## config.mk

```make
export PLATFORM = ihp-sg13g2
export DESIGN_NAME = hazard_ctrl
export DESIGN_NICKNAME = d
export VERILOG_FILES = /design/src/rtl/hazard_ctrl.sv
export SDC_FILE = /design/constraint.sdc
export NUM_CORES = 1
export LEC_CHECK = 0
export BUFFER_PORTS_ARGS = -buffer_cell sg13g2_buf_1
export CORE_MARGIN = 20
export CORE_UTILIZATION = 50
export CTS_BUF_LIST = sg13g2_buf_8
export DETAILED_ROUTE_END_ITERATION = 10
export GPL_TIMING_DRIVEN = 0
export PLACE_DENSITY_LB_ADDON = 0.05
export SLEW_MARGIN = 5
export SYNTH_ARGS = -nofsm -noshare
export SYNTH_HDL_FRONTEND = slang
export SYNTH_SLANG_ARGS = --single-unit
export TNS_END_PERCENT = 100
```

## constraint.sdc

```tcl
create_clock -name clk -period 1.89 [get_ports clk]
set_clock_uncertainty 0.1 [all_clocks]
set_input_delay 0.189 -clock clk [delete_from_list [all_inputs] [get_ports clk]]
set_output_delay 0.189 -clock clk [all_outputs]
set_load 0.05 [all_outputs]
```

## src/rtl/hazard_ctrl.sv

```systemverilog
// Pipeline hazard controller: operand forwarding selects, load-use and multi-cycle stalls,
// redirect flushes and stall/flush performance counters.
module hazard_ctrl #(
    parameter int unsigned NUM_SRC        = 2,
    parameter int unsigned REG_ADDR_W     = 5,
    parameter int unsigned FWD_STAGES     = 3,
    parameter int unsigned LOAD_FWD_STAGE = 1,
    parameter int unsigned MC_LATENCY     = 4,
    parameter int unsigned CNT_W          = 32,
    localparam int unsigned SEL_W         = $clog2(FWD_STAGES + 1)
) (
    input  logic                             clk,
    input  logic                             rst,
    input  logic [NUM_SRC*REG_ADDR_W-1:0]    src_addr,
    input  logic [NUM_SRC-1:0]               src_valid,
    input  logic [FWD_STAGES*REG_ADDR_W-1:0] stage_rd_addr,
    input  logic [FWD_STAGES-1:0]            stage_regwrite,
    input  logic [FWD_STAGES-1:0]            stage_is_load,
    input  logic                             mc_start,
    input  logic                             ex_redirect,
    output logic [NUM_SRC*SEL_W-1:0]         fwd_sel,
    output logic                             stall_if,
    output logic                             stall_id,
    output logic                             stall_ex,
    output logic                             flush_id,
    output logic                             flush_ex,
    output logic                             flush_mem,
    output logic                             mc_busy,
    output logic [CNT_W-1:0]                 perf_stall_cnt,
    output logic [CNT_W-1:0]                 perf_flush_cnt
);

    localparam int unsigned MC_W    = (MC_LATENCY >= 2) ? $clog2(MC_LATENCY) : 1;
    localparam int unsigned MC_INIT = (MC_LATENCY >= 3) ? MC_LATENCY - 2 : 0;

    typedef enum logic {StRun, StMcBusy} state_e;

    state_e                   state_q, state_d;
    logic [MC_W-1:0]          mc_cnt_q, mc_cnt_d;
    logic [CNT_W-1:0]         stall_cnt_q, flush_cnt_q;
    logic [NUM_SRC*SEL_W-1:0] sel_raw;
    logic [NUM_SRC-1:0]       load_hit;
    logic                     load_use;
    logic                     redirect_act;

    // Scan oldest to youngest so the youngest matching producer is written last and wins.
    always_comb begin
        sel_raw  = '0;
        load_hit = '0;
        for (int i = 0; i < int'(NUM_SRC); i++) begin
            for (int k = int'(FWD_STAGES) - 1; k >= 0; k--) begin
                if (src_valid[i] && (src_addr[i*REG_ADDR_W +: REG_ADDR_W] != '0) &&
                    stage_regwrite[k] &&
                    (stage_rd_addr[k*REG_ADDR_W +: REG_ADDR_W] ==
                     src_addr[i*REG_ADDR_W +: REG_ADDR_W])) begin
                    sel_raw[i*SEL_W +: SEL_W] = SEL_W'(k + 1);
                    load_hit[i] = stage_is_load[k] && (k < int'(LOAD_FWD_STAGE));
                end
            end
            if (load_hit[i]) begin
                sel_raw[i*SEL_W +: SEL_W] = '0;
            end
        end
    end

    assign load_use = |load_hit;

    always_comb begin
        state_d      = state_q;
        mc_cnt_d     = mc_cnt_q;
        fwd_sel      = sel_raw;
        stall_if     = 1'b0;
        stall_id     = 1'b0;
        stall_ex     = 1'b0;
        flush_id     = 1'b0;
        flush_ex     = 1'b0;
        flush_mem    = 1'b0;
        redirect_act = 1'b0;
        if (rst) begin
            state_d  = StRun;
            mc_cnt_d = '0;
            fwd_sel  = '0;
            flush_id = 1'b1;
            flush_ex = 1'b1;
        end else if (state_q == StMcBusy) begin
            stall_if  = 1'b1;
            stall_id  = 1'b1;
            stall_ex  = 1'b1;
            flush_mem = 1'b1;
            mc_cnt_d  = mc_cnt_q - MC_W'(1);
            if (mc_cnt_q == MC_W'(1)) begin
                state_d = StRun;
            end
        end else if (ex_redirect) begin
            flush_id     = 1'b1;
            flush_ex     = 1'b1;
            redirect_act = 1'b1;
        end else if (mc_start && (MC_LATENCY >= 2)) begin
            stall_if  = 1'b1;
            stall_id  = 1'b1;
            stall_ex  = 1'b1;
            flush_mem = 1'b1;
            if (MC_LATENCY >= 3) begin
                state_d  = StMcBusy;
                mc_cnt_d = MC_W'(MC_INIT);
            end
        end else if (load_use) begin
            stall_if = 1'b1;
            stall_id = 1'b1;
            flush_ex = 1'b1;
        end
    end

    always_ff @(posedge clk) begin
        if (rst) begin
            state_q     <= StRun;
            mc_cnt_q    <= '0;
            stall_cnt_q <= '0;
            flush_cnt_q <= '0;
        end else begin
            state_q  <= state_d;
            mc_cnt_q <= mc_cnt_d;
            if (stall_if) begin
                stall_cnt_q <= stall_cnt_q + CNT_W'(1);
            end
            if (redirect_act) begin
                flush_cnt_q <= flush_cnt_q + CNT_W'(1);
            end
        end
    end

    assign mc_busy        = (state_q == StMcBusy);
    assign perf_stall_cnt = stall_cnt_q;
    assign perf_flush_cnt = flush_cnt_q;

endmodule

```

## Yosys cells after proc, flatten, opt, wreduce, memory -nomap -nowiden

Cells that the tools add are included.
Widths: inputs -> output; s select.

| storage, ports and cells | value |
|---|---|
| register bits after elaboration | 67 |
| input port bits | 37 |
| output and inout port bits | 75 |
| word-level logic and storage cells | 67 |

| cells by class | value |
|---|---|
| add/subtract/negate cells | 3 |
| eq/ne operators | 8 |
| mux-type cells | 33 |
| reductions and logical operators | 19 |

Operator list:

| operator | number |
|---|---|
| $add 32x1->32 const B | 2 |
| $eq 5x5->1 | 6 |
| $mux 2 | 11 |
| $mux 1 | 21 |
| $logic_and 1x1->1 | 14 |
| $reduce_bool 5->1 | 2 |
| $mux 4 | 1 |
| $eq 2x1->1 const B | 1 |
| $ne 2x1->1 const B | 1 |
| $reduce_and 2->1 | 1 |
| $reduce_bool 2->1 | 1 |
| $reduce_or 2->1 | 1 |
| $sub 2x1->2 const B | 1 |

## Longest topological paths before layout

Gate-level depths: netlist (run 1).

| depth | value |
|---|---|
| word-level depth | 11 |
| mapped depth | 10 |
| mapped depth without buffers | 8 |

## Worst setup path before layout (run 1)

OpenSTA, ideal clock, no wires.

| timing | value |
|---|---|
| path type | input-to-output |
| start point | in src_addr[9] |
| end point | out stall_if |
| arrival time | 1495 ps |
| data required time | 1601 ps |
| setup slack | 106 ps |
| stages on the path | 7 |
| buffers on the path | 2 |
| cells stage by stage | or2_1 a221oi_1 a22oi_1 buf_4 nand2b_1 o21ai_1 buf_1 |

| on the way | value |
|---|---|
| longest elaborated chain between the ends | 11 |
| elaborated cells between the ends (all ways) | 12 |
| classes of those cells | eq/ne (1); mux (6); reduce/logical (5) |

Ends and longest elaborated chain:

| item | RTL line | text |
|---|---|---|
| start: declaration | 14 | `input logic [NUM_SRC*REG_ADDR_W-1:0] src_addr,` |
| $reduce_bool 5->1 | 52 | `if (src_valid[i] && (src_addr[i*REG_ADDR_W +: REG_ADDR_W] != '0) &&` |
| $logic_and 1x1->1 (2 in a row) | 52 |  |
| $logic_and 1x1->1 * | 53 | `stage_regwrite[k] &&` |
| $mux 1 * | 52 |  |
| $reduce_or 2->1 * | 66 | `assign load_use = \|load_hit;` |
| $mux 1 * (5 in a row) | n/a |  |
| end: declaration | 22 | `output logic stall_if,` |

Every way passes the cells marked *; elsewhere a longest branch is shown, timed or not.

## Worst setup path in the final report (run 1)

| timing | value |
|---|---|
| start point | in src_addr[9] |
| end point | out stall_if |

| on the way | value |
|---|---|
| longest elaborated chain between the ends | 11 |
| elaborated cells between the ends (all ways) | 12 |
| classes of those cells | eq/ne (1); mux (6); reduce/logical (5) |

Ends and longest elaborated chain:

| item | RTL line | text |
|---|---|---|
| $reduce_bool 5->1 | 52 |  |
| $logic_and 1x1->1 (2 in a row) | 52 |  |
| $logic_and 1x1->1 * | 53 |  |
| $mux 1 * | 52 |  |
| $reduce_or 2->1 * | 66 |  |
| $mux 1 * | 107 | `end else if (load_use) begin` |
| $mux 1 * | 98 | `end else if (mc_start && (MC_LATENCY >= 2)) begin` |
| $mux 1 * | 94 | `end else if (ex_redirect) begin` |
| $mux 1 * | 85 | `end else if (state_q == StMcBusy) begin` |
| $mux 1 * | 79 | `if (rst) begin` |

Marked as above.

==> results of run 1 <==
## synthesized netlist by cell type (5+ instances only)
cell	instances
o21ai_1	9
nand2b_1	5
nor3_1	8
nand4_1	15
nor4_1	6
and2_1	17
nor4_2	6
and4_1	8
or2_1	7
buf_1	12
nand2_1	25
buf_4	5
inv_1	35
xnor2_1	29
nor2_1	51
nand3_1	38
dfrbpq_1	67
nor2b_1	6
and3_1	9
a21o_1	25
xor2_1	34
a21oi_1	27
## final cells by class
class,count,share of cell area (%)
Timing Repair Buffer,120,9.40
Buffer,26,3.99
Tie cell,67,5.22
Clock inverter,13,0.759
Sequential cell,67,35.2
Multi-Input combinational cell,339,39.1
Inverter,35,2.06
Clock buffer,17,4.30
## registers in the layout, indices dropped and copies added, names as in the netlist
signal          cells
mc_busy             1
perf_flush_cnt     32
mc_cnt_q            2
perf_stall_cnt     32
## through the flow
step	hold WS [ps]	utilization [%]	TNS [ps]	instances
6_report	143	65.3	0	684
5_1_grt	148	65.3	0	684
4_1_cts	135	65.2	0	684
3_5_place_dp	218	61.9	-962	654
3_3_place_gp	209	61.2	0	641
2_1_floorplan	195	-	0	534
## routing by layer
layer | vias up | GRT usage [%] | routed length (um)
Metal1 | 1985 | - | -
Metal2 | 1596 | 20.8 | 8320
Metal3 | 48 | 11.7 | 6390
Metal4 | 0 | 0 | 242
Metal5 | - | 0 | 0
## critical path: cells and delay by family
kind / cells / cell delay (ps)
buf+inv: 4 / 540
compound gates: 3 / 520
simple gates: 2 / 240
## worst paths after layout
kind | endpoint | slack, ps | from | cells past startpoint
max | stall_if | 100 | src_addr[9] | 9
min | perf_stall_cnt[0]$_SDFFE_PP0P_ | 140 | rst | 3
max reg2reg | perf_stall_cnt[31]$_SDFFE_PP0P_ | 120 | perf_stall_cnt[7]$_SDFFE_PP0P_ | 11
min reg2reg | mc_cnt_q[0]$_SDFFE_PP0P_ | 230 | mc_cnt_q[0]$_SDFFE_PP0P_ | 2
## cells by family (layout without fill, tap and decap cells)
| group | count (synthesis) | in the layout | share of synthesized area (%) |
|---|---|---|---|
| AO/OA/AOI/OAI | 68 | 68 | 9.90 |
| buffers and inverters | 61 | 211 | 7.51 |
| XOR/XNOR | 63 | 63 | 12.2 |
| flip-flops | 67 | 67 | 43.8 |
| AND/OR/NAND/NOR | 204 | 204 | 25.5 |
| multiplexers | 4 | 4 | 0.969 |
| other | 1 | 67 | 0.0969 |
## power by group through the flow
stage / combinational, mW / clock (mW) / sequential, mW
finish: 0.187 / 1.09 / 1.94
floorplan: 0.106 / 0 / 1.97
detailed placement: 0.185 / 0 / 1.96
global route: 0.206 / 1.17 / 1.94
CTS: 0.185 / 1.11 / 1.94
global placement: 0.176 / 0 / 1.96
## repair_timing
item | in CTS | in global routing
gates resized for setup | 0 | 5
endpoints found under the hold margin | 0 | 0
endpoints found under the setup margin | 0 | 17
==> results by group, run 1 <==
Status
  • Outcome: finished with violations
  • Failing checks: fanout limit

Floorplanning
  • Tapcells inserted: 0
  • Row count: 31
  • # IOs: 112
  • Die height: 162 um
  • Initial core utilization: 52.5%
  • Die W: 162 um
  • Core Box Area: 14300 um^2
  • Die area: 26400 um^2

Synthesis
  • Seq/Total Area, Yosys: 43.8%
  • Number of distinct library cells after synthesis: 33
  • Post-Syn Instances: 468
  • Top cell type's share of synthesized area: 43.8%
  • Flop and latch count out of synthesis: 67
  • Largest area contributor in the netlist: dfrbpq_1
  • Most used DFF post-synth: dfrbpq_1
  • Synth top area cells: dfrbpq_1 44%, xor2_1 6.6%, xnor2_1 5.6%
  • Avg Inst Size Synth: 16.0 um^2
  • Synth warnings: 1
  • Mapped cell area: 7490 um^2

Place
  • GP Congestion: 0.569
  • Dpl ws: -148 ps
  • Hpwl dp: 12.1 mm
  • Placed Instance Area: 8840 um^2
  • Buffers on Ports: 107

Power and ir drop
  • P_int: 2.67 mW
  • Static Leak: 352 nW
  • Clock power frac: 33.8%
  • Sequential power share: 60.4%
  • Peak VDD IR: 9.71 mV
  • Combinational share of power: 5.8%
  • Sw Share: 17.0%
  • Sw Pwr: 0.548 mW
  • Design Power: 3.22 mW
  • PD cells: 345 nW/um^2

Timing
  • Unrepaired setup endpoints after global routing: no
  • Final min period: 1790 ps
  • Pins over their fanout limit: 1
  • Slew Limit Headroom: 87.6%
  • Max Slew Vio Count: 0
  • FMAX: 0.558 GHz
  • Period utilization: 94.9%
  • Endpoints failing setup: 0
  • Worst setup margin: 96.7 ps
  • Measured slew at the worst slew-check pin: 310 ps
  • Hold Violations, Final: 0

Detailed routing
  • Initial drt markers: 144
  • Detailed Route WL: 15.0 mm
  • TritonRoute pass-1 iters: 4
  • Vias post-DR: 3629
  • Vias/cell: 5.31
  • Remaining DRCs: 0
  • ANT nets after route: 0
  • Drt wl/cell: 21.9 um

Final layout
  • Synthesis-to-finish area growth: 24.4%
  • Post-Layout Inst Area: 9320 um^2
  • Share of cells above drive strength 1: 6.73%
  • Nets: 710
  • FF/Latch Area: 3280 um^2
  • Commonest non-fill, non-tap cells in the layout: 129 x buf_1, 67 x tiehi, 66 x dfrbpq_1
  • Area of the multi-input gates: 3640 um^2
  • Most common cell after layout, fill and taps aside: buf_1
  • Antenna fix cells: 0
  • Filler cells: 749

Setup path
  • Crit Path Max Fanout: 5
  • Crit path launch type: input pin
  • Critical path cell sequence: buf_1 > or2_1 > a221oi_1 > a22oi_1 > buf_4 > nand2b_1 > o21ai_1 > buf_1 > buf_1
  • Worst path max stage delay: 230 ps
  • Crit path required time: 1600 ps
  • Critical path class: input pin to primary output
  • Arr. time, crit path: 1500 ps
  • Critical path's slowest cell: a221oi_1
  • Cell repeated most along the worst path: buf_1
  • Worst Setup End Kind: primary output

GRT
  • First-pass GRT wire length: 23.8 mm
  • Vias in the first global route: 3761
  • Total GRT Usage: 7.84%
  • Initial antenna violation count: 0
  • Largest net degree at the start of global routing: 17
  • Grt ovf: 0

CTS
  • Post-CTS Hold Buffers: 0
  • Clock Sinks: 67
  • CTS tree: done
  • CTS buffer count: 17
  • Clk buf depth: 2
  • Worst-skew pair later-pin latency: 220 ps
  • CTS clk-pin slew, worst paths: 30 ps
  • CTS H-tree lvls: 4
  • # Post-CTS Setup Buffers: 0
  • Clock root buffer master: buf_8

Min path
  • Hold Crit Class: input pin to flop

Run
  • Max-cap viol count: 0
Note: power is estimated with default switching activity, not from simulation.
==> inputs of run 2 (changes only) <==
--- a/config.mk
+++ b/config.mk
@@ -7,9 +7,10 @@
 export LEC_CHECK = 0
 export BUFFER_PORTS_ARGS = -buffer_cell sg13g2_buf_1
 export CORE_MARGIN = 20
-export CORE_UTILIZATION = 50
+export CORE_UTILIZATION = 56
 export CTS_BUF_LIST = sg13g2_buf_8
 export DETAILED_ROUTE_END_ITERATION = 10
+export GPL_ROUTABILITY_DRIVEN = 0
 export GPL_TIMING_DRIVEN = 0
 export PLACE_DENSITY_LB_ADDON = 0.05
 export SLEW_MARGIN = 5
==> run 2 against run 1 <==
The flow still finishes with violations (fanout limit). Worst hold slack improved by 35 ps. Final cell count unchanged. Register-to-register slack about the same. Die area decreased by 8.1%. Sequential share of layout area about the same. Cell area increased by 0.12%. Non-clock buffer count unchanged. Wire length increased by 0.44%. Sequential power about the same. Via count about the same. Global-route usage increased by 0.91 points. First-iteration DRC count decreased by 0.69%. Critical endpoint is now perf_stall_cnt[31]$_SDFFE_PP0P_.
==> results by group, run 2 (synthesis results as in run 1) <==
Status
  • Outcome: finished with violations
  • Failing checks: fanout limit

Timing
  • Max Slew Vio Count: 0 (unchanged)
  • Endpoints failing setup: 0 (unchanged)
  • Measured slew at the worst slew-check pin: 295 ps (-15.8 ps)
  • Hold_ws: 178 ps (+35.5 ps)
  • Final min period: 1760 ps (-31.1 ps)
  • FMAX: 0.567 GHz (+1.8%)
  • Slew Limit Headroom: 88.3% (+0.63 points)
  • Period utilization: 93.2% (-1.6 points)
  • Pins over their fanout limit: 1 (unchanged)
  • Unrepaired setup endpoints after global routing: no
  • Hold Violations, Final: 0 (unchanged)

CTS
  • Worst-skew pair later-pin latency: 220 ps (about the same)
  • CTS H-tree lvls: 4 (unchanged)
  • Clk buf depth: 2 (unchanged)
  • CTS buffer count: 17 (unchanged)
  • # Post-CTS Setup Buffers: 0 (unchanged)
  • Clock root buffer master: buf_8
  • Clock Sinks: 67 (unchanged)
  • CTS clk-pin slew, worst paths: 30 ps (about the same)
  • CTS tree: done
  • Post-CTS Hold Buffers: 0 (unchanged)

Floorplanning
  • Die area: 24200 um^2 (-8.1%)
  • Row count: 29 (-6.5%)
  • Initial core utilization: 59.3% (+6.9 points)
  • Die W: 156 um (-4.2%)
  • Die height: 156 um (-4.2%)
  • Core Box Area: 12600 um^2 (-12%)
  • # IOs: 112 (unchanged)
  • Tapcells inserted: 0 (unchanged)

GRT
  • First-pass GRT wire length: 24.0 mm (+0.57%)
  • Largest net degree at the start of global routing: 17 (unchanged)
  • Total GRT Usage: 8.75% (+0.91 points)
  • Vias in the first global route: 3868 (+2.8%)
  • Grt ovf: 0 (unchanged)
  • Initial antenna violation count: 0 (unchanged)

Setup path
  • Crit Reg-Reg Startpoint: perf_stall_cnt[8]$_SDFFE_PP0P_
  • Critical path depth in cells: 11 (+2)
  • Worst path max stage delay: 200 ps (-30 ps)
  • Buf+Inv Stages, Crit Path: 5 (+1)
  • R2R Path End: perf_stall_cnt[31]$_SDFFE_PP0P_
  • Critical path cell sequence: and4_1 > buf_4 > and4_1 > buf_8 > nand4_1 > o21ai_1 > buf_8 > buf_16 > buf_4 > nand3_1 > a21oi_2
  • Worst reg2reg path depth: 11 (unchanged)
  • Worst Setup End Kind: flop
  • Crit-path leading delay family: simple AND/OR/NAND/NOR gates
  • Critical path's slowest cell: dfrbpq_1
  • Crit Path Max Fanout: 8 (+3)
  • Critical path class: flop to flop
  • Register-to-register setup slack: 130 ps (about the same)
  • Crit path required time: 1890 ps (+290 ps)
  • Arr. time, crit path: 1760 ps (+260 ps)
  • Crit path launch type: flop

Final layout
  • Filler cells: 588 (-21%)
  • Share of cells above drive strength 1: 6.73% (unchanged)
  • Post-Layout Inst Area: 9340 um^2 (+0.12%)
  • Synthesis-to-finish area growth: 24.6%
  • Area of the multi-input gates: 3640 um^2 (unchanged)
  • Nets: 710 (unchanged)
  • FF/Latch Area: 3290 um^2 (about the same)
  • Antenna fix cells: 0 (unchanged)
  • Most common cell after layout, fill and taps aside: buf_1
  • Commonest non-fill, non-tap cells in the layout: 129 x buf_1, 67 x tiehi, 65 x dfrbpq_1

Detailed routing
  • Vias post-DR: 3632 (+0.083%)
  • Drt wl/cell: 22.0 um (+0.44%)
  • Routed wl Metal3: 6.58 mm (+2.9%)
  • WL Metal2: 8.09 mm (-2.8%)
  • ANT nets after route: 0 (unchanged)
  • TritonRoute pass-1 iters: 4 (unchanged)
  • WL Metal4: 352 um (+45%)
  • Detailed Route WL: 15.0 mm (+0.44%)
  • Vias/cell: 5.31 (about the same)
  • Remaining DRCs: 0 (unchanged)
  • Initial drt markers: 143 (-0.69%)

Place
  • Buffers on Ports: 107 (unchanged)
  • Hpwl dp: 12.1 mm (-0.20%)
  • Placed Instance Area: 8840 um^2 (unchanged)

Power and ir drop
  • Peak VDD IR: 19.5 mV (+100%)
  • PD cells: 344 nW/um^2 (-0.31%)
  • Static Leak: 250 nW (-29%)

Run
  • Max-cap viol count: 0 (unchanged)

Min path
  • Hold Crit Class: input pin to flop
  • WHS Endpoint: perf_stall_cnt[0]$_SDFFE_PP0P_
  • Worst Min Path Start: stage_is_load[0]
  • WHS Path Cells: 5 (+2)
[run 2: changes by cell type in the layout (fill, tap and decap cells not counted)]
cell and delta:
inv_1 +1, inv_2 -1, dfrbpq_2 +1, buf_2 -2, dfrbpq_1 -1, buf_4 +2
[run 2: worst min-delay path, delay by kind of cell]
family          cells  cell delay, ps
simple gates        3             140
buf+inv             1              70
compound gates      1              70
[run 2: final cells by class]
class,instances,share of cell area (%)
clock inverters,13,0.758
clock buffers,17,4.30
plain buffers,26,3.98
flip-flops and latches,67,35.2
inverters,35,2.04
multi-input cells,339,39.0
repair buffers,120,9.50
tie cells,67,5.21
[run 2: how the worst max path moves through the flow]
stage                                         startpoint                         endpoint  slack, ps
after detailed placement                     src_addr[6]  perf_stall_cnt[13]$_SDFFE_PP0P_       -150
after global placement                       src_addr[6]                         stall_if        180
after floorplan                              src_addr[9]                         stall_if        110
after global routing                  mc_busy$_SDFF_PP0_  perf_stall_cnt[13]$_SDFFE_PP0P_          2
after CTS                 perf_stall_cnt[6]$_SDFFE_PP0P_  perf_stall_cnt[31]$_SDFFE_PP0P_         50
final                     perf_stall_cnt[8]$_SDFFE_PP0P_  perf_stall_cnt[31]$_SDFFE_PP0P_        130
[run 2: stage by stage]
stage	TNS, ps	util, %	worst slack, ps	power [mW]	cells
6_report	0	73.9	128	3.21	684
5_1_grt	0	73.9	2.26	3.31	684
4_1_cts	0	73.8	53.1	3.23	684
3_5_place_dp	-907	70.0	-145	2.15	654
3_3_place_gp	0	69.3	178	2.13	641
2_1_floorplan	0	-	106	2.08	534
[run 2: timing repair]
item,CTS,global route
pin swaps,1,2
gates cloned,0,0
endpoints found under the setup margin,5,17
gates resized for setup,2,5
[run 2: metal layers]
metal	part of all wire, %	up-vias	global-route usage (%)
Metal5	0	-	0
Metal4	2.3	0	0.0763
Metal3	44	69	13.7
Metal2	54	1583	22.2
Metal1	-	1980	-
[run 2: power breakdown]
group	switching (mW)	total, mW	internal [mW]
registers	0.00868	1.94	1.93
clock network	0.407	1.08	0.674
logic	0.126	0.187	0.0611
